File: src/rtl/pic_core.sv
// rtl/pic_core.sv - 32-source priority interrupt controller with memory-mapped management port
// Define PIC_EDGE_EN for rising-edge capture of irq; default build captures level.
module pic_core (
    input  logic        clk,
    input  logic        rst,
    input  logic [31:0] irq,
    output logic        exi,
    output logic [4:0]  exi_code,
    input  logic        mgmt_req,
    input  logic [31:0] mgmt_adr,
    input  logic        mgmt_rwn,
    input  logic [1:0]  mgmt_wen,
    input  logic [31:0] mgmt_txd,
    output logic        mgmt_ack,
    output logic        mgmt_rxe,
    output logic [31:0] mgmt_rxd
);

    localparam logic [1:0] REG_PENDING = 2'd0;
    localparam logic [1:0] REG_ENABLE  = 2'd1;
    localparam logic [1:0] REG_CLAIM   = 2'd2;
    localparam logic [1:0] REG_STATUS  = 2'd3;

    logic [31:0] pending_q, pending_d;
    logic [31:0] enable_q, enable_d;
    logic        ack_q, ack_d;
    logic        rxe_q, rxe_d;
    logic [31:0] rxd_q, rxd_d;

    logic [31:0] active;
    logic [31:0] lane_mask;
    logic [31:0] set_bits;
    logic [31:0] clr_bits;
    logic [31:0] rd_data;
    logic [1:0]  offset;
    logic        in_win;
    logic        accept;
    logic        rd_acc;
    logic        wr_acc;
    logic        unused_adr_bits;

    assign unused_adr_bits = ^mgmt_adr[1:0];

`ifdef PIC_EDGE_EN
    logic [31:0] irq_prev_q, irq_prev_d;

    always_comb begin
        irq_prev_d = irq;
        set_bits   = irq & ~irq_prev_q;
    end

    always_ff @(posedge clk) begin
        if (rst) irq_prev_q <= '0;
        else     irq_prev_q <= irq_prev_d;
    end
`else
    always_comb begin
        set_bits = irq;
    end
`endif

    // Lowest active index wins: scan downward so bit 0 overrides.
    always_comb begin
        active   = pending_q & enable_q;
        exi      = |active;
        exi_code = 5'd0;
        for (int i = 31; i >= 0; i--) begin
            if (active[i]) exi_code = 5'(i);
        end
    end

    always_comb begin
        in_win    = (mgmt_adr[31:4] == 28'hFFFF_F02);
        offset    = mgmt_adr[3:2];
        accept    = mgmt_req & in_win & ~ack_q;
        rd_acc    = accept & mgmt_rwn;
        wr_acc    = accept & ~mgmt_rwn;
        lane_mask = {{16{mgmt_wen[1]}}, {16{mgmt_wen[0]}}};

        case (offset)
            REG_PENDING: rd_data = pending_q;
            REG_ENABLE:  rd_data = enable_q;
            REG_CLAIM:   rd_data = {exi, 26'b0, exi_code};
            REG_STATUS:  rd_data = active;
            default:     rd_data = '0;
        endcase

        clr_bits = '0;
        if (wr_acc && offset == REG_PENDING) clr_bits = mgmt_txd & lane_mask;
        if (rd_acc && offset == REG_CLAIM && exi) clr_bits = 32'd1 << exi_code;

        // Clear first, then OR in new captures so a simultaneous set survives.
        pending_d = (pending_q & ~clr_bits) | set_bits;

        enable_d = enable_q;
        if (wr_acc && offset == REG_ENABLE)
            enable_d = (enable_q & ~lane_mask) | (mgmt_txd & lane_mask);

        ack_d = accept;
        rxe_d = rd_acc;
        rxd_d = rd_acc ? rd_data : 32'd0;
    end

    always_ff @(posedge clk) begin
        if (rst) begin
            pending_q <= '0;
            enable_q  <= '0;
            ack_q     <= 1'b0;
            rxe_q     <= 1'b0;
            rxd_q     <= '0;
        end else begin
            pending_q <= pending_d;
            enable_q  <= enable_d;
            ack_q     <= ack_d;
            rxe_q     <= rxe_d;
            rxd_q     <= rxd_d;
        end
    end

    assign mgmt_ack = ack_q;
    assign mgmt_rxe = rxe_q;
    assign mgmt_rxd = rxd_q;

endmodule

File: config.mk
export PLATFORM = asap7
export DESIGN_NAME = pic_core
export DESIGN_NICKNAME = d
export VERILOG_FILES = /design/src/rtl/pic_core.sv
export SDC_FILE = /design/constraint.sdc
export NUM_CORES = 1
export LEC_CHECK = 0
export BUFFER_PORTS_ARGS = -buffer_cell BUFx2_ASAP7_75t_R
export CORE_ASPECT_RATIO = 1.5
export CORE_MARGIN = 3
export CORE_UTILIZATION = 56
export CORNER = TC
export CTS_BUF_LIST = BUFx8_ASAP7_75t_R
export DETAILED_ROUTE_END_ITERATION = 16
export PLACE_DENSITY = 0.92
export SYNTH_ARGS = -nofsm -noshare
export SYNTH_HDL_FRONTEND = slang
export SYNTH_SLANG_ARGS = --single-unit
File: constraint.sdc
# times in ps, capacitances in fF
create_clock -name clk -period 400 [get_ports clk]
set_clock_uncertainty 15 [all_clocks]
set_input_delay 40 -clock clk [delete_from_list [all_inputs] [get_ports clk]]
set_output_delay 40 -clock clk [all_outputs]
set_load 2 [all_outputs]
==> results of run 1 <==
==> critical path: stages (launching register included) <==
cell      delay, ps
DFFHQNx1         70
BUFx3            29
NOR2x1           11
OA222x2          34
OA211x2          27
OA21x2           24
OAI21x1          14
OA211x2          43
BUFx3            35
OR5x1            51
OA211x2          37
==> worst max-delay path by stage <==
stage / to / start / depth (start not counted) / slack, ps
after floorplan: pending_q[26]$_SDFF_PP0_ / pending_q[27]$_SDFF_PP0_ / 10 / 12
after global placement: pending_q[11]$_SDFF_PP0_ / mgmt_adr[28] / 9 / 11
after detailed placement: pending_q[11]$_SDFF_PP0_ / mgmt_adr[28] / 9 / 6
after CTS: exi_code[1] / enable_q[31]$_SDFFE_PP0P_ / 8 / 2
after global routing: pending_q[31]$_SDFF_PP0_ / enable_q[5]$_SDFFE_PP0P_ / 8 / 0.4
final: pending_q[22]$_SDFF_PP0_ / enable_q[30]$_SDFFE_PP0P_ / 10 / 2
==> cell usage after synthesis, drive strengths merged <==
master / instances
AND5: 3
DFFHQN: 98
AOI221: 1
AND3: 28
NOR2: 12
OR2: 10
OR5: 18
AO21: 10
OA211: 71
NAND3: 1
AO32: 27
AO211: 1
OA33: 2
BUF: 41
OR3: 24
OA22: 13
XNOR2: 1
OA222: 3
OAI22: 6
OR4: 18
OA21: 3
NOR3: 1
AO22: 1
INV: 107
AOI21: 36
AND4: 7
NAND2: 70
AND2: 6
AO221: 5
AO222: 1
OAI21: 3
==> flip-flops by register name, summed over array words and instances (netlist names) <==
register and count:
mgmt_ack 1, pending_q 32, mgmt_rxd 32, enable_q 32, mgmt_rxe 1
==> stage by stage <==
step / area [sq um] / util (%) / power, mW / std cells / setup slack, ps
6_report: 96.0 / 71.5 / 0.565 / 917 / 1.52
5_1_grt: 96.0 / 71.5 / 0.573 / 917 / 0.367
4_1_cts: 94.3 / 70.3 / 0.559 / 897 / 1.68
3_5_place_dp: 91.3 / 68.0 / 0.377 / 872 / 5.91
3_3_place_gp: 91.3 / 68.0 / 0.375 / 872 / 11.4
2_1_floorplan: 77.3 / - / 0.346 / 628 / 11.8
==> logic make-up after synthesis <==
kind of cell              count (synthesis)
and+or+nand+nor                         198
AOI/OAI and AO/OA                       183
DFF                                      98
buffers and inverters                   148
xor gates and xnor gates                  1
==> power groups by stage <==
stage	logic [mW]	registers [mW]	clock network [mW]
3_5_place_dp	0.0654	0.312	0
6_report	0.0702	0.301	0.193
3_3_place_gp	0.0637	0.312	0
2_1_floorplan	0.0318	0.315	0
4_1_cts	0.0669	0.302	0.191
5_1_grt	0.0726	0.301	0.199
==> routing by layer <==
metal | GRT usage (%) | share of wire (%) | vias up
M1 | - | - | 2626
M3 | 18.3 | 50 | 688
M5 | 5.80 | 10 | 2
M7 | 0 | 0 | -
M6 | 0 | 0.083 | 0
M2 | 14.5 | 25 | 3695
M4 | 3.77 | 15 | 124
==> timing repair <==
item                       in CTS  in global routing
setup buffers                  10                 13
pin swaps                       1                  0
setup endpoints to repair       3                  1
hold endpoints to repair        0                  7
hold buffers                    0                  7
gates resized for setup         1                  0
==> layout by cell type (no fill, tap or decap), types with 2 or more instances in the layout <==
cell and n:
AO32x1 27, BUFx8 11, AND2x2 6, BUFx6f 5
OA222x2 3, OA21x2 3, BUFx2 146, OA33x2 2
NAND2x1 70, OR4x1 18, AND3x1 28, INVx1 107
AO21x1 10, OA211x2 71, OAI21x1 3, DFFHQNx1 98
OR2x2 10, INVx3 4, AND4x1 7, OR5x1 18
NOR2x1 12, AOI21x1 36, OAI22x1 6, AND5x1 3
BUFx3 60, AO221x1 5, OR3x1 24, OA22x2 13
==> cell type report <==
cell class / instances / area (sq um)
Clock inverter: 4 / 0.233
Multi-Input combinational cell: 382 / 40.8
Fill cell: 629 / 38.2
Tap cell: 104 / 3.03
Clock buffer: 11 / 1.92
Sequential cell: 98 / 28.6
Inverter: 107 / 4.74
Timing Repair Buffer: 211 / 16.6
==> impl_table.tex, run 1 <==
\begin{tabular}{lr}
\hline
Metric & Value \\
\hline
\multicolumn{2}{l}{\textbf{Yosys}} \\
Compound-cell area share of the yosys netlist & 28.7\% \\
Xor-xnor portion of the synthesized cell area & less than 1\% \\
Arithmetic-cell share of the synthesized area counting full adders, half adders and majority gates & 0\% \\
Unique masters post-synth & 36 \\
Simple-gate share of the synthesized area & roughly a quarter \\
Warnings, synthesis & 1 \\
Cell area after technology mapping & 77.3 sq um \\
Part of the Yosys area used for sequential elements & 37.0\% \\
Yosys top cell by area & DFFHQNx1 \\
Synth top area cells & DFFHQNx1, OA211x2, NAND2x1 \\
Syn\_area\_per\_cell & 0.123 sq um \\
\#FFs+latches synth & 98 \\
Main combinational cell family by area after synthesis & compound AO/OA/AOI/OAI gates \\
Syn Nets & 730 \\
Top cell type's share of synthesized area & 37.0\% \\
Synthesized netlist cell count & approximately 630 \\
\multicolumn{2}{l}{\textbf{Hold path}} \\
Hold wc startpoint & irq[27] \\
Number of instances on the worst hold path & 2 \\
WHS Endpoint & pending\_q[27]\$\_SDFF\_PP0\_ \\
Worst Hold Class & in2reg \\
\multicolumn{2}{l}{\textbf{Cells and area}} \\
N\_diodes & 0 \\
Area growth from synthesis to final layout & 24.1\% \\
Layout cell share with drive strength beyond 1 & 41.5\% \\
Total number of nets in the final design & 911 \\
\multicolumn{2}{l}{\textbf{Timing}} \\
Highest achievable clock rate & approximately 2500 MHz \\
Period utilisation layout & 99.6\% \\
Fin Hold WS & 1.46 ps \\
Setup repair after global routing missed its margin & false \\
Max-slew violations & 0 \\
Max\_slew headroom & 56.8\% \\
Slew at the pin with the worst max-slew slack & 138 ps \\
Setup TNS & 0 ps \\
\# setup viols final & 0 \\
Hold violation count in the final report & 0 \\
Shortest clock period the worst path allows after layout & 398 ps \\
\multicolumn{2}{l}{\textbf{Critical path}} \\
Critical path endpoint category & register \\
Setup slack of the most critical reg-to-reg path & 2 ps \\
Critical path class & reg2reg \\
WP data arrival & 433 ps \\
Crit-path max FO & 17 \\
Worst R2R Path Depth & 10 \\
Startpoint Class & register \\
Data required time of the critical path & 435 ps \\
Critical R2R Capture & pending\_q[22]\$\_SDFF\_PP0\_ \\
Reg-to-Reg Start & enable\_q[30]\$\_SDFFE\_PP0P\_ \\
\multicolumn{2}{l}{\textbf{Power}} \\
Relative contribution of combinational cells to total power & 12.4\% \\
Fraction of power spent switching nets & 24.5\% \\
Proportion of power drawn by flip-flops and latches & a little over half \\
Power share of the clock group & 34.2\% \\
Leak pwr & slightly above 90 nW \\
Switching power & about 140 uW \\
Worst-case vdd ir drop & $\sim$2400 uV \\
Internal power & $\sim$430 uW \\
Power per cell area & 5890 nW/um\^{}2 \\
\multicolumn{2}{l}{\textbf{Drt}} \\
Number of iterations in the first detailed-routing pass & 4 \\
Antenna violation net count after detailed routing & 0 \\
M3 WL & 1220 um \\
Routed length per placed instance & around 2.6 um \\
Detailed-route DRC error count & 0 \\
WL M2 & just under 600 um \\
Number of vias in the routed layout & about 7100 \\
Detailed Route Iter0 Violations & 222 \\
Routed wire length on M4 & 357 um \\
Routed vias/inst & 7.78 \\
Final wirelength & 2420 um \\
\multicolumn{2}{l}{\textbf{Run status}} \\
Run status & finished clean \\
\multicolumn{2}{l}{\textbf{Clock network}} \\
Clock tree from TritonCTS & done \\
Clk buf depth & 2 \\
Library cell used as clock root buffer & BUFx8 \\
CTS buffer count & 9 \\
H-tree depth & 3 \\
Clock-pin slew reported for the worst setup and hold paths after clock tree synthesis & 18 ps \\
Worst-Skew Late Latency & 56 ps \\
Sink Count & 98 \\
\multicolumn{2}{l}{\textbf{Die}} \\
Width of the die & 15.6 um \\
Initial core utilization & 57.6\% \\
Die height & 20.4 um \\
Core Box Area & 134 sq um \\
IO Count & $\sim$140 \\
Die area & approximately 320 sq um \\
Num rows & 52 \\
\multicolumn{2}{l}{\textbf{Global routing}} \\
Maximum number of pins on one net before global-route repair & 65 \\
Via count of the first global-routing pass & about 6500 \\
Total congestion overflow after global routing & 0 \\
Global router's overall resource usage & 8.66\% \\
Global-route wire length before repair & 3490 um \\
\multicolumn{2}{l}{\textbf{Run}} \\
Max-cap viol count & 0 \\
\multicolumn{2}{l}{\textbf{Placement}} \\
Total of buffers placed on input and output ports & 139 \\
HPWL after detailed placement & 1810 um \\
Global placement routability congestion & 0.592 \\
\hline
\end{tabular}
(Power assumes the default switching activity.)
==> run 2, diff against run 1 <==
CORE_UTILIZATION = 51   (was 56)
PLACE_DENSITY = 0.89   (was 0.92)
clock period = 340 ps   (was 400 ps; I/O delays follow)
==> run 2 against run 1 <==
Effect of this change:
- the flow now finishes with violations (negative setup slack)
- sequential share of layout area shrank 3.3 points
- via count grew 11%
- sequential power grew 17%
- critical path type unchanged
- sequential cell count is the same
- setup slack lost 43 ps
- utilization grew 2.5 points
- largest power group unchanged
- global-route usage grew 0.35 points
- die area grew 6.4%
- final area grew 12%
- fmax grew 4.5%
- combinational power grew 48%
==> impl_table.tex, run 2 (synthesis results as in run 1) <==
\begin{tabular}{lr}
\hline
Metric & Value \\
\hline
\multicolumn{2}{l}{\textbf{Die}} \\
Initial core utilization & 53.1\% \\
Die height & 21.1 um \\
Width of the die & roughly 16 um \\
Core Box Area & 146 sq um \\
Die area & 338 sq um \\
IO Count & 142 \\
Num rows & 54 \\
\multicolumn{2}{l}{\textbf{Drt}} \\
Detailed-route DRC error count & 0 \\
WL M2 & 656 um \\
Detailed Route Iter0 Violations & 167 \\
Number of vias in the routed layout & 7919 \\
Final wirelength & around 2700 um \\
Antenna violation net count after detailed routing & 0 \\
Number of iterations in the first detailed-routing pass & 4 \\
M3 WL & 1410 um \\
Routed length per placed instance & approximately 2.6 um \\
Routed wire length on M4 & roughly 370 um \\
Routed vias/inst & $\sim$7.5 \\
\multicolumn{2}{l}{\textbf{Global routing}} \\
Global router's overall resource usage & between 9 and 10\% \\
Via count of the first global-routing pass & 7298 \\
Total congestion overflow after global routing & 0 \\
Maximum number of pins on one net before global-route repair & 42 \\
Global-route wire length before repair & about 3800 um \\
\multicolumn{2}{l}{\textbf{Clock network}} \\
H-tree depth & 3 \\
Clock-pin slew reported for the worst setup and hold paths after clock tree synthesis & 18 ps \\
CTS buffer count & 9 \\
Library cell used as clock root buffer & BUFx8 \\
Worst-Skew Late Latency & 56 ps \\
Sink Count & 98 \\
Clk buf depth & 2 \\
Clock tree from TritonCTS & done \\
\multicolumn{2}{l}{\textbf{Hold path}} \\
Worst Hold Class & in2reg \\
Hold wc startpoint & mgmt\_adr[2] \\
\multicolumn{2}{l}{\textbf{Cells and area}} \\
Most frequent cells in the layout & BUFx2, BUFx3, INVx1, DFFHQNx1, OA211x2 \\
Total number of nets in the final design & 1039 \\
\# fillers & 581 \\
N\_diodes & 0 \\
Fin util & 74.0\% \\
Storage cell area & $\sim$29 sq um \\
Layout cell share with drive strength beyond 1 & roughly half \\
Multi-input gate area & 41.2 sq um \\
Most frequent standard cell in the layout excluding fill and tap cells & BUFx2 \\
Area growth from synthesis to final layout & 39.5\% \\
\multicolumn{2}{l}{\textbf{Run status}} \\
Violations in the final reports & negative setup slack \\
Run status & finished, violations left \\
\multicolumn{2}{l}{\textbf{Critical path}} \\
Crit-path max FO & 7 \\
Data required time of the critical path & 376 ps \\
CP Launch Point & pending\_q[30]\$\_SDFF\_PP0\_ \\
Critical path endpoint category & register \\
Startpoint Class & register \\
Reg-to-Reg Start & pending\_q[30]\$\_SDFF\_PP0\_ \\
Critical path class & reg2reg \\
WP data arrival & between 400 and 500 ps \\
\multicolumn{2}{l}{\textbf{Timing}} \\
Setup repair after global routing missed its margin & true \\
Period utilisation layout & 112\% \\
Slew at the pin with the worst max-slew slack & 103 ps \\
Max-slew violations & 0 \\
Worst setup slack after layout & -41.3 ps \\
Hold violation count in the final report & 0 \\
\# setup viols final & 39 \\
Shortest clock period the worst path allows after layout & around 380 ps \\
Setup TNS & -1240 ps \\
Highest achievable clock rate & about 2600 MHz \\
Max\_slew headroom & 67.8\% \\
\multicolumn{2}{l}{\textbf{Power}} \\
Worst-case vdd ir drop & 2960 uV \\
Leak pwr & 112 nW \\
Power per cell area & $\sim$6400 nW/um\^{}2 \\
\multicolumn{2}{l}{\textbf{Placement}} \\
Global placement routability congestion & 0.569 \\
Total of buffers placed on input and output ports & 139 \\
HPWL after detailed placement & between 1500 and 2000 um \\
\multicolumn{2}{l}{\textbf{Run}} \\
Max-cap viol count & 0 \\
\hline
\end{tabular}
run 2: layer usage:
metal | up-vias | track usage [%] | share of wire [%]
M1 | 2882 | - | -
M2 | 4053 | 14.3 | 24
M3 | 770 | 20.7 | 53
M4 | 214 | 3.64 | 14
M5 | 0 | 4.93 | 9.2
M6 | 0 | 0 | 0
M7 | - | 0 | 0
run 2: worst paths after layout:
kind | endpoint | slack, ps | cells past startpoint
hold / removal | mgmt_rxd[0]$_SDFF_PP0_ | 2 | 2
setup / recovery | pending_q[21]$_SDFF_PP0_ | -41 | 9
hold reg to reg | mgmt_rxd[0]$_SDFF_PP0_ | 66 | 2
setup reg to reg | pending_q[21]$_SDFF_PP0_ | -41 | 9
run 2: power by group:
part / switching, mW / internal (mW) / total, mW
combinational: 0.0481 / 0.0559 / 0.104
sequential: 0.00643 / 0.346 / 0.353
clock: 0.116 / 0.113 / 0.229
run 2: what timing repair did:
action	in CTS	in global routing
hold endpoints to repair	64	0
cloned	2	1
setup endpoints to repair	39	40
pin swaps	37	43
setup buffers	13	6
hold buffers	64	0
gates resized for setup	28	8
run 2: layout make-up:
type / count / area share (%)
inverters: 107 / 4.45
flip-flops and latches: 98 / 26.5
clock inverters: 4 / 0.216
repair buffers: 339 / 25.9
well taps: 108 / 2.92
multi-input cells: 382 / 38.2
clock buffers: 11 / 1.78
run 2: metrics by stage:
stage	area (sq um)	instances	power, mW	hold WS, ps	setup slack (ps)
detailed placement	98.3	950	0.453	56.1	-45.2
floorplan	77.8	628	0.407	38.4	-43.2
global route	108	1049	0.696	0.690	-44.0
global placement	98.3	950	0.450	55.8	-39.6
finish	108	1049	0.686	2.41	-41.3
CTS	107	1043	0.681	0.440	-36.6
run 2: worst max-delay path: stages, from the launching register on:
cell,delay [ps]
DFFHQNx1,69
OAI22x1,25
OR5x1,60
AO211x2,31
NAND2x2,15
INVx2,9
OR3x2,44
OR3x1,33
OR4x1,36
OA211x2,38
==> run 3, diff against run 2 <==
==> constraint.sdc (replaced) <==
# times in ps, capacitances in fF
create_clock -name clk -period 340 [get_ports clk]
set_clock_uncertainty 15 [all_clocks]
set_input_delay 17 -clock clk [delete_from_list [all_inputs] [get_ports clk]]
set_output_delay 17 -clock clk [all_outputs]
set_load 2 [all_outputs]
==> run 3 against run 2 <==
Effect of this change:
- the flow still finishes with violations (negative setup slack)
- critical path type unchanged
- largest power group unchanged
- worst hold slack got worse by 2.1 ps
- final area rose by 3.8%
- sequential share of layout area fell by 0.98 points
- cell count rose by 5.6%
==> impl_table.tex, run 3 (synthesis results as in run 1) <==
\begin{tabular}{lr}
\hline
Metric & Value \\
\hline
\multicolumn{2}{l}{\textbf{Run status}} \\
Run status & finished, violations left \\
Violations in the final reports & negative setup slack \\
\multicolumn{2}{l}{\textbf{Cells and area}} \\
N\_diodes & 0 \\
Fin util & 76.9\% \\
Most frequent standard cell in the layout excluding fill and tap cells & BUFx2 \\
Most frequent cells in the layout & BUFx2, BUFx3, INVx1, DFFHQNx1, OA211x2 \\
\# fillers & roughly 560 \\
Area growth from synthesis to final layout & 44.9\% \\
Total number of nets in the final design & between 1000 and 1500 \\
Layout cell share with drive strength beyond 1 & 53.8\% \\
\multicolumn{2}{l}{\textbf{Global routing}} \\
Busiest layer in global routing & M3 \\
Global router's overall resource usage & 9.85\% \\
Global-route wire length before repair & 4240 um \\
Via count of the first global-routing pass & 7793 \\
M3 Track Usage GR & 22.3\% \\
Global routing M4 resource utilization & 3.71\% \\
M2 layer usage reported by global route & 16.4\% \\
Total congestion overflow after global routing & 0 \\
Maximum number of pins on one net before global-route repair & 43 \\
\multicolumn{2}{l}{\textbf{Hold path}} \\
Worst Hold Class & in2reg \\
\multicolumn{2}{l}{\textbf{Clock network}} \\
Library cell used as clock root buffer & BUFx8 \\
Sink Count & 98 \\
Worst-Skew Late Latency & 57 ps \\
Clock tree from TritonCTS & done \\
Clock-pin slew reported for the worst setup and hold paths after clock tree synthesis & 21 ps \\
CTS buffer count & 9 \\
H-tree depth & 3 \\
Clk buf depth & 2 \\
\multicolumn{2}{l}{\textbf{Power}} \\
Switching power & 182 uW \\
Worst-case vdd ir drop & 3090 uV \\
Power share of the clock group & about 33\% \\
Proportion of power drawn by flip-flops and latches & 50.4\% \\
Leak pwr & $\sim$120 nW \\
Power per cell area & 6240 nW/um\^{}2 \\
Relative contribution of combinational cells to total power & $\sim$17\% \\
Internal power & 517 uW \\
Fraction of power spent switching nets & 26.0\% \\
\multicolumn{2}{l}{\textbf{Drt}} \\
Final wirelength & a little under 3000 um \\
Number of iterations in the first detailed-routing pass & 7 \\
Routed length per placed instance & 2.64 um \\
Routed vias/inst & 7.69 \\
Number of vias in the routed layout & 8522 \\
Detailed-route DRC error count & 0 \\
Antenna violation net count after detailed routing & 0 \\
Detailed Route Iter0 Violations & between 200 and 250 \\
\multicolumn{2}{l}{\textbf{Die}} \\
IO Count & 142 \\
Die area & 338 sq um \\
Core Box Area & 146 sq um \\
Die height & between 20 and 25 um \\
Num rows & 54 \\
Width of the die & 16.1 um \\
Initial core utilization & 53.1\% \\
\multicolumn{2}{l}{\textbf{Timing}} \\
\# setup viols final & 38 \\
Max-slew violations & 0 \\
Shortest clock period the worst path allows after layout & 382 ps \\
Highest achievable clock rate & around 2600 MHz \\
Slew at the pin with the worst max-slew slack & 142 ps \\
Fin Hold WS & 0.270 ps \\
Hold violation count in the final report & 0 \\
Worst setup slack after layout & -41.9 ps \\
Setup repair after global routing missed its margin & true \\
Max\_slew headroom & 55.5\% \\
Period utilisation layout & 112\% \\
\multicolumn{2}{l}{\textbf{Placement}} \\
Total of buffers placed on input and output ports & 139 \\
Global placement routability congestion & 0.558 \\
HPWL after detailed placement & $\sim$1900 um \\
\multicolumn{2}{l}{\textbf{Critical path}} \\
Data required time of the critical path & 376 ps \\
WP data arrival & 418 ps \\
Crit-path max FO & 8 \\
Critical path endpoint category & register \\
Startpoint Class & register \\
Critical path class & reg2reg \\
\multicolumn{2}{l}{\textbf{Run}} \\
Max-cap viol count & 0 \\
\hline
\end{tabular}
[run 3: timing repair]
action | in CTS | in global routing
gates resized for setup | 22 | 7
setup buffers | 17 | 4
setup endpoints to repair | 38 | 40
pin swaps | 42 | 38
cloned | 1 | 1
hold endpoints to repair | 69 | 1
hold buffers | 129 | 1
[run 3: final timing paths]
| check | end | startpoint | depth (start not counted) | slack [ps] |
|---|---|---|---|---|
| setup / recovery | pending_q[24]$_SDFF_PP0_ | enable_q[27]$_SDFFE_PP0P_ | 10 | -42 |
| hold / removal | pending_q[9]$_SDFF_PP0_ | mgmt_txd[9] | 4 | 0.3 |
| setup reg to reg | pending_q[24]$_SDFF_PP0_ | enable_q[27]$_SDFFE_PP0P_ | 10 | -42 |
| hold reg to reg | mgmt_rxd[0]$_SDFF_PP0_ | enable_q[0]$_SDFFE_PP0P_ | 2 | 66 |
[run 3: worst max-delay path: stages (launching register included)]
cell	delay, ps
DFFHQNx1	65
OR2x2	32
OA21x2	18
OA211x2	36
OA211x2	33
OA211x2	33
OAI21x1	21
INVx3	18
BUFx6f	24
OR5x1	42
OA211x2	38
[run 3: through the flow]
stage                     setup TNS (ps)  power, mW  std cells  setup WS (ps)  area, sq um
final                              -1087      0.699       1108          -41.9          112
after global routing               -1233      0.707       1108          -44.5          112
after CTS                           -793      0.691       1103          -31.7          111
after detailed placement            -636      0.451        941          -26.1         97.5
after global placement              -507      0.449        941          -20.1         97.5
after floorplan                     -926      0.407        628          -43.2         77.8
[run 3: routing by layer]
layer  up-vias  wire, um
M2        4336       707
M6           2         0
M4         191       427
M5           2       268
M3         992      1510
M1        2999         -
M7           -         5
[run 3: power by group through the flow]
stage	combinational [mW]	sequential (mW)	clock (mW)
after CTS	0.113	0.352	0.225
after global placement	0.0850	0.364	0
after global routing	0.121	0.352	0.234
after floorplan	0.0374	0.370	0
after detailed placement	0.0868	0.365	0
final	0.118	0.352	0.229
[run 3: area by class of cell]
type	count	area (sq um)	area share (%)
clock inverters	6	0.408	0.365
multi-input cells	382	41.3	36.9
well taps	108	3.15	2.81
flip-flops and latches	98	28.6	25.5
repair buffers	397	32.0	28.5
inverters	107	4.83	4.31
clock buffers	10	1.75	1.56
